### config.mk
export PLATFORM = ihp-sg13g2
export DESIGN_NAME = reg_write_queue
export DESIGN_NICKNAME = d
export VERILOG_FILES = /design/src/rtl/reg_write_queue_pkg.sv /design/src/rtl/reg_write_queue_bypass.sv /design/src/rtl/reg_write_queue.sv
export SDC_FILE = /design/constraint.sdc
export NUM_CORES = 1
export LEC_CHECK = 0
export CORE_UTILIZATION = 40
export DETAILED_ROUTE_END_ITERATION = 8
export DONT_BUFFER_PORTS = 1
export HOLD_SLACK_MARGIN = 0.05
export PLACE_DENSITY = 0.56
export SYNTH_ARGS = -nofsm -noshare
export SYNTH_HDL_FRONTEND = slang
export SYNTH_SLANG_ARGS = --single-unit
### constraint.sdc
create_clock -name clk -period 1.5 [get_ports clk]
set_clock_uncertainty 0.05 [all_clocks]
set_input_delay 0.15 -clock clk [delete_from_list [all_inputs] [get_ports clk]]
set_output_delay 0.15 -clock clk [all_outputs]
set_load 0.005 [all_outputs]
### src/rtl/reg_write_queue_pkg.sv
// Shared widths and defaults for the register writeback queue.
package reg_write_queue_pkg;
   localparam int REG_DATA_WIDTH = 64;
   localparam int REG_ADDR_WIDTH = 5;
   localparam int WBQ_DEPTH      = 4;
endpackage

### src/rtl/reg_write_queue_bypass.sv
// Youngest-first match of one lookup address against every pending queue entry.
module reg_write_queue_bypass
   import reg_write_queue_pkg::*;
#(
   parameter int DATA_WIDTH = REG_DATA_WIDTH,
   parameter int ADDR_WIDTH = REG_ADDR_WIDTH,
   parameter int DEPTH      = WBQ_DEPTH,
   parameter int PTR_W      = $clog2(DEPTH)
) (
   input  logic [ADDR_WIDTH-1:0] i_addr,
   input  logic [ADDR_WIDTH-1:0] i_ent_addr [DEPTH],
   input  logic [DATA_WIDTH-1:0] i_ent_data [DEPTH],
   input  logic [DEPTH-1:0]      i_ent_valid,
   input  logic [PTR_W-1:0]      i_wr_ptr,
   output logic                  o_hit,
   output logic [DATA_WIDTH-1:0] o_data
);
   logic [DEPTH-1:0] w_match;
   logic [PTR_W-1:0] w_idx;

   genvar gi;
   generate
      for (gi = 0; gi < DEPTH; gi++) begin : g_match
         assign w_match[gi] = i_ent_valid[gi] && (i_ent_addr[gi] == i_addr) && (i_addr != '0);
      end
   endgenerate

   // Walk oldest to youngest so the youngest match is the last assignment.
   always_comb begin
      o_hit  = 1'b0;
      o_data = '0;
      w_idx  = '0;
      for (int k = DEPTH - 1; k >= 0; k--) begin
         w_idx = i_wr_ptr - PTR_W'(k + 1);
         if (w_match[w_idx]) begin
            o_hit  = 1'b1;
            o_data = i_ent_data[w_idx];
         end
      end
   end
endmodule

### src/rtl/reg_write_queue.sv
// Writeback FIFO feeding the register file write port, with two bypass lookups.
module reg_write_queue
   import reg_write_queue_pkg::*;
#(
   parameter int DATA_WIDTH = REG_DATA_WIDTH,
   parameter int ADDR_WIDTH = REG_ADDR_WIDTH,
   parameter int DEPTH      = WBQ_DEPTH
) (
   input  logic                       clk,
   input  logic                       reset,
   input  logic                       in_valid,
   output logic                       in_ready,
   input  logic [ADDR_WIDTH-1:0]      in_addr,
   input  logic [DATA_WIDTH-1:0]      in_data,
   input  logic                       rf_ready,
   output logic                       RegWrite,
   output logic [ADDR_WIDTH-1:0]      write_reg_addr,
   output logic [DATA_WIDTH-1:0]      write_reg_data,
   input  logic [ADDR_WIDTH-1:0]      byp_addr_1,
   input  logic [ADDR_WIDTH-1:0]      byp_addr_2,
   output logic                       byp_hit_1,
   output logic                       byp_hit_2,
   output logic [DATA_WIDTH-1:0]      byp_data_1,
   output logic [DATA_WIDTH-1:0]      byp_data_2,
   output logic [$clog2(DEPTH):0]     count
);
   localparam int PTR_W = $clog2(DEPTH);
   localparam int CNT_W = PTR_W + 1;

   logic [ADDR_WIDTH-1:0] r_addr [DEPTH];
   logic [DATA_WIDTH-1:0] r_data [DEPTH];
   logic [DEPTH-1:0]      r_valid;
   logic [PTR_W-1:0]      r_rd_ptr;
   logic [PTR_W-1:0]      r_wr_ptr;
   logic [CNT_W-1:0]      r_count;
   logic                  w_enq;
   logic                  w_deq;

   assign in_ready = (r_count < CNT_W'(DEPTH));
   assign RegWrite = (r_count != '0);
   // x0 requests complete the handshake but are never stored.
   assign w_enq    = in_valid && in_ready && (in_addr != '0);
   assign w_deq    = RegWrite && rf_ready;

   assign write_reg_addr = RegWrite ? r_addr[r_rd_ptr] : '0;
   assign write_reg_data = RegWrite ? r_data[r_rd_ptr] : '0;
   assign count          = r_count;

   always_ff @(posedge clk or posedge reset) begin
      if (reset) begin
         r_rd_ptr <= '0;
         r_wr_ptr <= '0;
         r_count  <= '0;
         r_valid  <= '0;
      end else begin
         if (w_enq) r_wr_ptr <= r_wr_ptr + 1'b1;
         if (w_deq) r_rd_ptr <= r_rd_ptr + 1'b1;
         r_count <= r_count + CNT_W'(w_enq) - CNT_W'(w_deq);
         for (int i = 0; i < DEPTH; i++) begin
            if (w_enq && (r_wr_ptr == PTR_W'(i)))
               r_valid[i] <= 1'b1;
            else if (w_deq && (r_rd_ptr == PTR_W'(i)))
               r_valid[i] <= 1'b0;
         end
      end
   end

   // Payload storage is qualified by r_valid, so it carries no reset.
   always_ff @(posedge clk) begin
      if (w_enq) begin
         r_addr[r_wr_ptr] <= in_addr;
         r_data[r_wr_ptr] <= in_data;
      end
   end

   reg_write_queue_bypass #(
      .DATA_WIDTH (DATA_WIDTH),
      .ADDR_WIDTH (ADDR_WIDTH),
      .DEPTH      (DEPTH),
      .PTR_W      (PTR_W)
   ) u_byp_1 (
      .i_addr      (byp_addr_1),
      .i_ent_addr  (r_addr),
      .i_ent_data  (r_data),
      .i_ent_valid (r_valid),
      .i_wr_ptr    (r_wr_ptr),
      .o_hit       (byp_hit_1),
      .o_data      (byp_data_1)
   );

   reg_write_queue_bypass #(
      .DATA_WIDTH (DATA_WIDTH),
      .ADDR_WIDTH (ADDR_WIDTH),
      .DEPTH      (DEPTH),
      .PTR_W      (PTR_W)
   ) u_byp_2 (
      .i_addr      (byp_addr_2),
      .i_ent_addr  (r_addr),
      .i_ent_data  (r_data),
      .i_ent_valid (r_valid),
      .i_wr_ptr    (r_wr_ptr),
      .o_hit       (byp_hit_2),
      .o_data      (byp_data_2)
   );
endmodule
# After elaboration in Yosys (flattened, before gate mapping)
# Index checks and enable logic that the tools add are counted.
# Widths: inputs -> output; s select.
[op_classes] add_sub_neg=7 magnitude_cmp=11 eq_ne=14 mux=66 bitwise=5 n_reduce_logical=38
[ops] cell="$mux 64" count=20
[ops] cell="$bmux 64 s2" count=5
[ops] cell="$bwmux 256" count=1
[ops] cell="$demux 64 s2" count=1
[ops] cell="$eq 5x5->1" count=8
[ops] cell="$logic_and 1x1->1" count=28
[ops] cell="$mux 1" count=24
[ops] cell="$bwmux 20" count=1
[ops] cell="$mux 5" count=4
[ops] cell="$bmux 1 s2" count=8
[ops] cell="$ge 3x3->1 const B" count=5
[ops] cell="$not 2->3" count=5
[ops] cell="$reduce_bool 5->1" count=3
[ops] cell="$lt 2x3->1 const B" count=4
[ops] cell="$bmux 5 s2" count=1
[ops] cell="$demux 5 s2" count=1
[ops] cell="$eq 2x2->1 const B" count=4
[ops] cell="$reduce_bool 2->1" count=4
[ops] cell="$add 2x1->2 const B" count=2
[ops] cell="$eq 2x1->1 const B" count=2
[ops] cell="$logic_not 2->1" count=2
[ops] cell="$sub 2x2->2 const B" count=2
[ops] cell="$add 3x1->3" count=1
[ops] cell="$lt 3x1->1 const B" count=1
[ops] cell="4 further kinds" count=4
[word_totals] reg_bits=287 input_bits=83 out_inout_bits=204 word_cells=156

# Depth between registers and ports, before layout
# Gate-level depths: netlist of the first run.
[logic_depth] ltp_word=9 ltp_mapped=13 ltp_nobuf=7

# Modules after synthesis
# A second synthesis of the first run with hierarchy kept.
[hier_totals] cells_unflattened=3056 hier_area_um2=51831.7
[by_module_without_submodules] module="reg_write_queue" instances=1 cells_each=818 area_each_um2=24430.8 seq_area_each_um2=14059.8
[by_module_without_submodules] module="reg_write_queue_bypass at u_byp_2" instances=1 cells_each=1099 area_each_um2=13760.4 seq_area_each_um2=0.0
[by_module_without_submodules] module="reg_write_queue_bypass at u_byp_1" instances=1 cells_each=1139 area_each_um2=13640.6 seq_area_each_um2=0.0

# Least setup slack after synthesis of the first run
# Ideal clock, no wire load.
[synth_path] path_type="reg-to-output" start="reg r_addr[12] (netlist bit)" end="out byp_data_1[10]" t_arrival_ns=1.425 required_time_ns=1.300 setup_slack_ns=-0.125 path_stages_with_launch=12 path_buffers=4 path_cell_list="dfrbpq_1 -> buf_16 -> xor2_1 -> nor4_2 -> and4_1 -> buf_4 -> or4_1 -> nand4_1 -> buf_8 -> buf_8 -> a221oi_1 -> o21ai_1"
[synth_between] elab_chain_cells=9 word_cells_on_any_way=15 classes_between="eq/ne: 1; mux: 12; reduce/logical: 2"
[synth_lines] item="from (decl)" line_no="reg_write_queue.sv:30" source="logic [ADDR_WIDTH-1:0] r_addr [DEPTH];"
[synth_lines] item="from (signal, indexed assignment)" line_no="reg_write_queue.sv:71" source="r_addr[r_wr_ptr] <= in_addr;"
[synth_lines] item="$eq 5x5->1 (*)" line_no="reg_write_queue_bypass.sv:24" source="assign w_match[gi] = i_ent_valid[gi] && (i_ent_addr[gi] == i_addr) && (i_addr != '0);"
[synth_lines] item="$logic_and 1x1->1 (*) (2 in series)" line_no="reg_write_queue_bypass.sv:24"
[synth_lines] item="$bmux 1 s2" line_no="reg_write_queue_bypass.sv:35" source="if (w_match[w_idx]) begin"
[synth_lines] item="$mux 1 (not written as such)" line_no="reg_write_queue_bypass.sv:35"
[synth_lines] item="$mux 64 (3 in series)" line_no="reg_write_queue_bypass.sv:35"
[synth_lines] item="$mux 64 (*)" line_no="reg_write_queue_bypass.sv:35"
[synth_lines] item="to (decl)" line_no="reg_write_queue.sv:23" source="output logic [DATA_WIDTH-1:0] byp_data_1,"
# Mark *: on every way between the ends. The rest lies on a longest branch, timed or not. The select of a mux whose other input is x is not followed.

# Final worst setup path of the first run
[layout_path] start="reg r_addr[5] (netlist bit)" end="out byp_data_2[21]"
[layout_between] elab_chain_cells=9 word_cells_on_any_way=15 classes_between="eq/ne: 1; mux: 12; reduce/logical: 2"
[layout_lines] item="$eq 5x5->1 (*)" line_no="reg_write_queue_bypass.sv:24"
[layout_lines] item="$logic_and 1x1->1 (*) (2 in series)" line_no="reg_write_queue_bypass.sv:24"
[layout_lines] item="$bmux 1 s2" line_no="reg_write_queue_bypass.sv:35"
[layout_lines] item="$mux 1 (not written as such)" line_no="reg_write_queue_bypass.sv:35"
[layout_lines] item="$mux 64 (3 in series)" line_no="reg_write_queue_bypass.sv:35"
[layout_lines] item="$mux 64 (*)" line_no="reg_write_queue_bypass.sv:35"
[layout_lines] item="to (decl)" line_no="reg_write_queue.sv:24" source="output logic [DATA_WIDTH-1:0] byp_data_2,"
# Marks and branches as above.

==> flow_metrics.py, run 1 <==
metrics = {
    "status": {
        "status": "finished, violations left",
        "violations": "negative setup slack",
    },
    "synth": {
        "yosysSeqAreaShare": 0.333,
        "synth_area_leaders": "dfrbpq_1 (33%), mux2_1 (25%), mux2_2 (7.3%)",
        "synthMostInstantiatedCell": "mux2_1",
        "ys_types": 38,
        "yosysWarnings": 1,
        "synth_top_area_frac": 0.333,
        "synth_seq_cells": 287,
        "synth-main-ff-cell": "dfrbpq_1",
        "syn_area_um2": 42200,
        "synth_commonest_cells": "mux2_1 (575), dfrbpq_1 (287), mux2_2 (155)",
        "synthCells": 2114,
        "synth_top_cell_by_area": "dfrbpq_1",
        "avgSynthCellArea_um2": 20.0,
    },
    "clocking": {
        "cts_tree": "built",
        "cts.clk_slew.worst_paths_ns": 0.02,
        "clockBufferDepth": 3,
        "root_buffer": "buf_16",
        "insertion_delay_ns": 0.27,
        "h-tree-depth": 3,
        "clock-sinks": 287,
        "numCtsBuffers": 45,
    },
    "place": {
        "hpwl_mm": 84.1,
        "dp_worst_setup_slack_ns": -0.471,
        "routabilityCongestion": 0.529,
        "io_buffers": 0,
        "post_dp_cell_area_um2": 47100,
        "dp.cells": 2643,
    },
    "setup_path": {
        "critical_path.max_fanout": 8,
        "path_cells": "xor2_1 -> nor4_2 -> nand4_1 -> buf_4 -> buf_1 -> mux4_1 -> buf_2 -> buf_1 -> nor2b_2 -> buf_8 -> buf_2 -> buf_8 -> a221oi_1",
        "critPathRequiredTime_ns": 1.30,
        "timing.rr.start": "count[2]",
        "start_kind": "register",
        "endpoint": "byp_data_2[21]",
        "slowest_delay_ns": 0.22,
        "path_buf_inv": 7,
        "cpMaxStageDelayCell": "mux4_1",
        "cp.depth": 13,
        "end_kind": "primary output",
        "r2r_slack_ns": 0.09,
        "worstPathArrival_ns": 1.98,
        "cp-startpoint": "r_addr[5]",
        "critPathKind": "register to primary output",
        "cpLargestDelayFamily": "buffers and inverters",
        "worstReg2RegEnd": "r_data[109]",
        "reg2regPathDepth": 8,
    },
    "power_and_ir_drop": {
        "switching_power_mw": 17.4,
        "p_clk_frac": 0.131,
        "pwr-share-comb": 0.539,
        "p_int_mw": 37.9,
        "power_mw": 55.3,
        "swShare": 0.314,
        "powerDensity_nw_per_um2": 1030,
        "p_leak_nw": 3660,
        "p_seq_frac": 0.330,
        "irDropWorstVdd_mv": 17.3,
    },
    "drt": {
        "via_per_inst": 6.67,
        "vias": 18900,
        "drt.antenna.violating_nets": 0,
        "remaining_drc_errors": 0,
        "drt_iter0_drc": 1101,
        "totalWireLength_mm": 106,
        "firstDrtPassIters": 5,
        "wl_per_cell_um": 37.4,
    },
    "layout": {
        "fillers": 5666,
        "final_cell_count_no_fill": 2830,
        "diodes": 0,
        "nets": 2910,
        "area_growth_pct": 26.7,
        "multi_input_area_um2": 24700,
        "drive_above_1_share": 0.221,
        "final-seq-area_um2": 14100,
        "stdcell_area_um2": 53500,
    },
    "die": {
        "row_count": 85,
        "die-area_um2": 129000,
        "well_tap_count": 0,
        "core-area_um2": 104000,
        "die_h_um": 360,
        "io_pins": 287,
        "die_w_um": 360,
        "start_util": 0.405,
    },
    "sta": {
        "hold_viol": 0,
        "period_needed_ns": 2.18,
        "max_freq_mhz": 459,
        "setup_ws_ns": -0.681,
        "rsz0062_at_grt": "true",
        "slew_headroom": 0.830,
        "fin_crit_sh": 1.45,
        "hold_ws_ns": 0.176,
        "slew_violations": 0,
        "drv_fanout": 0,
        "finalSetupViolations": 129,
        "tightest_slew_ns": 0.425,
    },
    "global_route": {
        "metal4_usage": 0.00153,
        "grt_pass1_wl_mm": 154,
        "grt_overflow": 0,
        "first_global_vias": 19900,
        "globalRouteTotalUtil": 0.103,
        "use_metal2": 0.229,
        "use_metal3": 0.185,
        "grt.busiest_layer": "Metal2",
        "antenna_found_initial": 3,
        "grt_max_degree": 9,
    },
    "hold_path": {
        "worstHoldPathType": "primary input to register",
    },
    "job": {
        "maxCapViolations": 0,
    },
}
-- repair_timing --
item                                   CTS  global route
endpoints found under the hold margin  285             0
resized for setup                      183            89
pin swaps                              127            93
setup buffers                           67            29
hold buffers                            71             0
setup endpoints to repair              379           328
-- state kept, by name (all words and copies together), names as in the netlist --
signal    cells
r_addr       20
count         3
r_rd_ptr      2
r_wr_ptr      2
r_data      256
r_valid       4
-- final cells by class --
cell class,count,area share
sequential,287,0.263
inverter,9,0.000950
clock buffer,49,0.0416
multi-input combinational,1566,0.462
timing repair buffer,642,0.194
tie,276,0.0375
clock inverter,1,0.000102
-- worst reg2reg max path, stage by stage (launching register included) --
cell	delay (ns)
dfrbpq_2	0.19
inv_1	0.05
nand2_2	0.09
a21oi_2	0.13
nor2b_1	0.16
and2_2	0.18
buf_8	0.13
buf_2	0.13
mux2_1	0.18
-- per-layer routing --
metal | routed length, um | part of all wire
Metal2 | 51500 | 0.49
Metal5 | 59 | 0.00056
Metal3 | 51500 | 0.49
Metal4 | 2680 | 0.025
-- through the flow --
step,utilization,TNS [ns]
after global routing,0.514,-102.44
after global placement,0.453,-43.91
after floorplan,-,-8.55
after detailed placement,0.453,-53.14
after CTS,0.506,-86.70
final,0.514,-80.37
-- logic make-up (layout without fill, tap and decap cells) --
family | count (synthesis) | after routing | synth area share
xor gates and xnor gates | 46 | 46 | 0.0158
and+or+nand+nor | 324 | 324 | 0.0699
DFF | 287 | 287 | 0.333
AOI/OAI and AO/OA | 390 | 390 | 0.109
muxes | 806 | 806 | 0.389
other | 1 | 276 | 0.000172
buffers and inverters | 260 | 701 | 0.0827
-- worst min-delay path by stage --
stage                 from     endpoint  slack [ns]  depth (start not counted)
2_1_floorplan   in_addr[2]    r_addr[2]        0.22                          2
3_3_place_gp   in_data[11]   r_data[75]        0.23                          1
3_5_place_dp    in_data[0]  r_data[128]        0.23                          1
4_1_cts           in_valid   r_valid[1]        0.15                          5
5_1_grt           in_valid   r_valid[1]        0.15                          5
6_report          in_valid   r_valid[1]        0.18                          5
-- cell usage in the layout (no fill, tap or decap), types with 13 or more instances in the layout --
cell	n
a221oi_1	128
buf_1	230
a22oi_1	64
nand2_1	64
mux2_1	574
xor2_1	30
dfrbpq_1	275
buf_16	106
mux4_1	76
buf_8	150
tiehi	276
o21ai_1	131
xnor2_1	16
dlygate4sd3_1	71
mux2_2	156
or2_2	31
nand4_1	13
or2_1	32
nor2_1	69
buf_2	93
buf_4	41
a21o_1	65
and2_1	65
-- power groups by stage --
stage	combinational, mW	sequential, mW	clock (mW)
6_report	29.8	18.3	7.22
5_1_grt	31.7	18.7	7.60
4_1_cts	29.4	18.2	7.30
3_5_place_dp	28.1	18.3	0
3_3_place_gp	27.6	18.0	0
2_1_floorplan	21.3	17.1	0
Power figures use the tool's default switching activity.
==> inputs of run 2 (changes only) <==
- SETUP_SLACK_MARGIN: default -> 0.05
==> flow_metrics.py, run 2 (synthesized netlist as in run 1, its figures left out) <==
metrics = {
    "drt": {
        "drt.antenna.violating_nets": 0,
        "remaining_drc_errors": 0,
        "totalWireLength_mm": 106,
        "firstDrtPassIters": 5,
        "via_per_inst": 6.70,
        "drt_iter0_drc": 1245,
        "vias": 18900,
        "wl_per_cell_um": 37.4,
    },
    "setup_path": {
        "worstPathArrival_ns": 2.04,
        "timing.rr.start": "count[2]",
        "critical_path.max_fanout": 5,
        "end_kind": "primary output",
        "start_kind": "register",
        "reg2regPathDepth": 10,
        "critPathKind": "register to primary output",
        "cp-startpoint": "r_addr[18]",
        "critPathRequiredTime_ns": 1.30,
    },
    "die": {
        "core-area_um2": 104000,
        "die_w_um": 360,
        "row_count": 85,
        "start_util": 0.405,
        "io_pins": 287,
        "die-area_um2": 129000,
        "well_tap_count": 0,
        "die_h_um": 360,
    },
    "place": {
        "routabilityCongestion": 0.530,
        "post_dp_cell_area_um2": 47100,
        "hpwl_mm": 83.6,
        "io_buffers": 0,
    },
    "layout": {
        "post-route-util": 0.511,
        "largest_reg_flops": 256,
        "fillers": 5607,
        "final_cell_mix": "mux2_1 (574), tiehi (276), dfrbpq_1 (272)",
        "layout_commonest_cell": "mux2_1",
        "reg_top3": "r_data: 256 flops, r_addr: 20 flops, r_valid: 4 flops",
        "drive_above_1_share": 0.218,
        "stdcell_area_um2": 53200,
        "multi_input_area_um2": 24700,
        "regMostFlops": "r_data",
        "nets": 2904,
        "final-seq-area_um2": 14100,
        "diodes": 0,
        "area_growth_pct": 26.1,
    },
    "power_and_ir_drop": {
        "irDropWorstVdd_mv": 12.0,
        "powerDensity_nw_per_um2": 1040,
        "p_leak_nw": 3680,
    },
    "job": {
        "maxCapViolations": 0,
    },
    "clocking": {
        "root_buffer": "buf_16",
        "h-tree-depth": 3,
        "insertion_delay_ns": 0.28,
        "numCtsBuffers": 45,
        "cts.clk_slew.worst_paths_ns": 0.03,
        "clock-sinks": 287,
        "clockBufferDepth": 3,
        "cts_tree": "built",
    },
    "sta": {
        "slew_headroom": 0.857,
        "setup_tns_ns": -83.25,
        "setup_ws_ns": -0.741,
        "hold_ws_ns": 0.175,
        "max_freq_mhz": 446,
        "period_needed_ns": 2.24,
        "hold_viol": 0,
        "fin_crit_sh": 1.49,
        "slew_violations": 0,
        "drv_fanout": 1,
        "tightest_slew_ns": 0.359,
        "rsz0062_at_grt": "true",
        "finalSetupViolations": 129,
    },
    "global_route": {
        "grt_pass1_wl_mm": 153,
        "grt_overflow": 0,
        "antenna_found_initial": 1,
        "globalRouteTotalUtil": 0.103,
        "first_global_vias": 19700,
        "grt_max_degree": 11,
    },
    "hold_path": {
        "worstHoldPathType": "primary input to register",
        "hold_start": "in_valid",
        "worst_hold_path.num_cells": 4,
    },
    "status": {
        "status": "finished, violations left",
        "violations": "max-fanout violations, negative setup slack",
    },
}
run 2: cell types whose count changed in the layout (fill, tap and decap cells not counted), moves of 3 or more:
cell | previous run | this run
and2_2 | 8 | 15
nand2_1 | 64 | 70
buf_1 | 230 | 234
buf_2 | 93 | 101
dfrbpq_1 | 275 | 272
buf_4 | 41 | 32
buf_8 | 150 | 141
nand2_2 | 8 | 2
dfrbpq_2 | 12 | 15
and2_1 | 65 | 58
run 2: layout make-up:
cell class / count / area share
clock buffer: 49 / 0.0418
timing repair buffer: 636 / 0.191
multi-input combinational: 1566 / 0.464
clock inverter: 1 / 0.000102
tie: 276 / 0.0377
inverter: 9 / 0.000955
sequential: 287 / 0.265
run 2: report_power, final:
group | switching, mW | total, mW | internal [mW]
Clock | 2.49 | 7.24 | 4.75
Sequential | 2.60 | 18.3 | 15.7
Combinational | 12.3 | 29.6 | 17.4
Total | 17.3 | 55.1 | 37.8
run 2: final timing paths:
check,end,slack [ns]
max in group asynchronous,r_wr_ptr[0],0.66
worst max-delay path,byp_data_2[56],-0.74
min in group asynchronous,count[2],0.41
worst min-delay path,r_wr_ptr[0],0.18
worst max register to register,r_data[179],0.12
worst min register to register,count[1],0.27
run 2: routing by layer:
| layer | wire length (um) | track usage | vias to the layer above |
|---|---|---|---|
| Metal3 | 51800 | 0.181 | 469 |
| Metal5 | 54 | 0 | - |
| Metal1 | - | - | 9412 |
| Metal4 | 2340 | 0.00140 | 10 |
| Metal2 | 51400 | 0.233 | 9022 |
run 2: timing repair:
item                                    CTS  global route
hold buffers                             71             0
endpoints found under the setup margin  406           251
gates resized for setup                 162           101
hold endpoints to repair                286             0
setup buffers                            31            25
pin swaps                                89            90
run 2: worst max-delay path: stages, from the launching register on:
cell and delay, ns:
dfrbpq_2 0.19, xor2_1 0.11, nor4_2 0.21, nand4_1 0.16, buf_2 0.12, nor2_2 0.05
mux4_1 0.22, buf_8 0.13, buf_8 0.08, buf_8 0.07, a22oi_1 0.08, a221oi_1 0.34
run 2: metrics by stage:
| step | setup WS [ns] | power (mW) | cells |
|---|---|---|---|
| 6_report | -0.741 | 55.1 | 2824 |
| 5_1_grt | -0.911 | 57.8 | 2824 |
| 4_1_cts | -0.768 | 54.5 | 2801 |
| 3_5_place_dp | -0.621 | 46.2 | 2651 |
| 3_3_place_gp | -0.434 | 45.4 | 2644 |
| 2_1_floorplan | -0.0716 | 38.5 | 2389 |
==> inputs of run 3 (changes only) <==
- ABC_AREA: default -> 1
- CORE_UTILIZATION: 40 -> 60
- PLACE_DENSITY: 0.56 -> 0.79
==> flow_metrics.py, run 3 <==
metrics = {
    "status": {
        "status": "finished, violations left",
        "violations": "negative setup slack",
    },
    "global_route": {
        "globalRouteTotalUtil": 0.157,
        "grt_pass1_wl_mm": 194,
        "grt_overflow": 0,
        "first_global_vias": 28000,
        "grt_max_degree": 9,
        "antenna_found_initial": 0,
    },
    "setup_path": {
        "critPathKind": "register to primary output",
        "r2r_slack_ns": 0.08,
        "path_cells": "xnor2_1 -> buf_1 -> nand2_1 -> nor2_1 -> nand3_1 -> buf_1 -> nand3_1 -> nand2_2 -> buf_8 -> buf_16 -> buf_4 -> nor2b_1 -> nor2_2 -> nand2_2 -> nand2_2",
        "cp-startpoint": "r_addr[1]",
        "critical_path.max_fanout": 8,
        "end_kind": "primary output",
        "cpMaxStageDelayCell": "dfrbpq_2",
        "start_kind": "register",
        "critPathRequiredTime_ns": 1.30,
        "crit_top_cell": "nand2_2",
        "slowest_delay_ns": 0.22,
        "timing.rr.start": "count[0]",
        "worstPathArrival_ns": 1.85,
    },
    "sta": {
        "drv_fanout": 0,
        "tightest_slew_ns": 0.395,
        "rsz0062_at_grt": "true",
        "hold_ws_ns": 0.237,
        "finalSetupViolations": 143,
        "hold_viol": 0,
        "slew_violations": 0,
        "max_freq_mhz": 487,
        "fin_crit_sh": 1.37,
        "setup_ws_ns": -0.555,
        "slew_headroom": 0.843,
        "period_needed_ns": 2.05,
    },
    "synth": {
        "synth_area_leaders": "dfrbpq_1 (28%), nand2_1 (15%), o21ai_1 (14%)",
        "ys_types": 29,
        "synth_commonest_cells": "nand2_1 (1043), o21ai_1 (759), nor2_1 (358)",
        "avgSynthCellArea_um2": 12.0,
        "yosysWarnings": 1,
        "synthMostInstantiatedCell": "nand2_1",
        "syn_area_um2": 49500,
        "synthCells": 4137,
        "synth-main-ff-cell": "dfrbpq_1",
        "synth_top_area_frac": 0.284,
        "synth_seq_cells": 287,
        "yosysSeqAreaShare": 0.284,
        "synth_top_cell_by_area": "dfrbpq_1",
    },
    "die": {
        "row_count": 75,
        "die_w_um": 322,
        "die-area_um2": 104000,
        "well_tap_count": 0,
        "io_pins": 287,
        "core-area_um2": 81400,
        "start_util": 0.609,
        "die_h_um": 322,
    },
    "clocking": {
        "h-tree-depth": 3,
        "cts.clk_slew.worst_paths_ns": 0.03,
        "cts_tree": "built",
        "root_buffer": "buf_16",
        "clock-sinks": 287,
        "clockBufferDepth": 3,
        "insertion_delay_ns": 0.28,
        "numCtsBuffers": 45,
    },
    "layout": {
        "diodes": 0,
        "final_cell_count_no_fill": 5142,
        "area_growth_pct": 31.9,
        "reg_top3": "r_data: 256 flops, r_addr: 20 flops, r_valid: 4 flops",
        "drive_above_1_share": 0.269,
        "nets": 5222,
        "final_cell_mix": "nand2_1 (869), o21ai_1 (759), buf_1 (476)",
        "fillers": 3068,
        "largest_reg_flops": 256,
        "layout_commonest_cell": "nand2_1",
        "stdcell_area_um2": 65400,
        "regMostFlops": "r_data",
    },
    "drt": {
        "wl_per_cell_um": 28.2,
        "via_per_inst": 6.30,
        "remaining_drc_errors": 0,
        "totalWireLength_mm": 145,
        "drt_iter0_drc": 3132,
        "vias": 32400,
        "drt.antenna.violating_nets": 0,
        "firstDrtPassIters": 5,
    },
    "place": {
        "routabilityCongestion": 0.521,
        "post_dp_cell_area_um2": 56000,
        "io_buffers": 0,
        "hpwl_mm": 101,
        "dp.cells": 4934,
    },
    "hold_path": {
        "worstHoldPathType": "register to register",
        "hold_start": "r_data[92]",
    },
    "job": {
        "maxCapViolations": 0,
    },
}
## run 3: changes by cell type after synthesis, moves of 115 or more
cell / delta
inv_1: +251
nand3_1: +162
a21oi_1: +115
nand2_2: +170
mux2_2: -155
nor2_1: +287
nor2b_1: +174
mux2_1: -575
nand2_1: +971
o21ai_1: +628
nor2b_2: +123
nor2_2: +118
## run 3: cell type report
type,instances,area [um^2],area share
Multi-Input combinational cell,3218,29600,0.453
Timing Repair Buffer,1035,15800,0.242
Sequential cell,287,14100,0.216
Clock buffer,49,2220,0.0340
Tie cell,276,2000,0.0306
Inverter,276,1600,0.0245
Clock inverter,1,5.44,0.0000833
## run 3: stage by stage
step                      TNS (ns)  worst slack [ns]  utilization
after global routing        -88.22            -0.705        0.803
after detailed placement    -29.66            -0.545        0.688
after global placement      -23.98            -0.238        0.687
after floorplan                  0             0.138            -
final                       -63.25            -0.555        0.803
after CTS                   -60.26            -0.478        0.749
## run 3: what timing repair did
action,in CTS,in global routing
setup endpoints to repair,199,449
hold buffers,71,0
gates resized for setup,250,520
pin swaps,73,225
setup buffers,22,72
hold endpoints to repair,284,0
## run 3: path summary, 6_finish.rpt
kind | to | depth (start not counted)
setup / recovery | byp_data_1[32] | 15
hold / removal | r_data[92] | 2
setup reg to reg | count[2] | 11
hold reg to reg | r_data[92] | 2
max in group asynchronous | r_wr_ptr[1] | 3
min in group asynchronous | count[2] | 2
## run 3: worst max-delay path: cells and delay by family (launching register included)
kind,cells,cell delay [ns]
simple gates,9,0.72
buf+inv,5,0.49
flops,1,0.22
xor+xnor,1,0.13
## run 3: cell families after synthesis
family	count (synthesis)	share of synthesized area
other	1	0.000146
DFF	287	0.284
AOI/OAI and AO/OA	987	0.193
xor gates and xnor gates	26	0.00762
buffers and inverters	631	0.143
and+or+nand+nor	2205	0.372
## run 3: metal layers
layer   GRT usage  vias up  wire (um)
Metal1          -    15200          -
Metal5          0        -        269
Metal4     0.0101       34      18800
Metal2      0.396    14800      68200
Metal3      0.237     2362      57700
Power of run 3 is left out: the tool's default activity adds up to more than one toggle a clock period on the data nets, which glitch-free logic cannot reach.
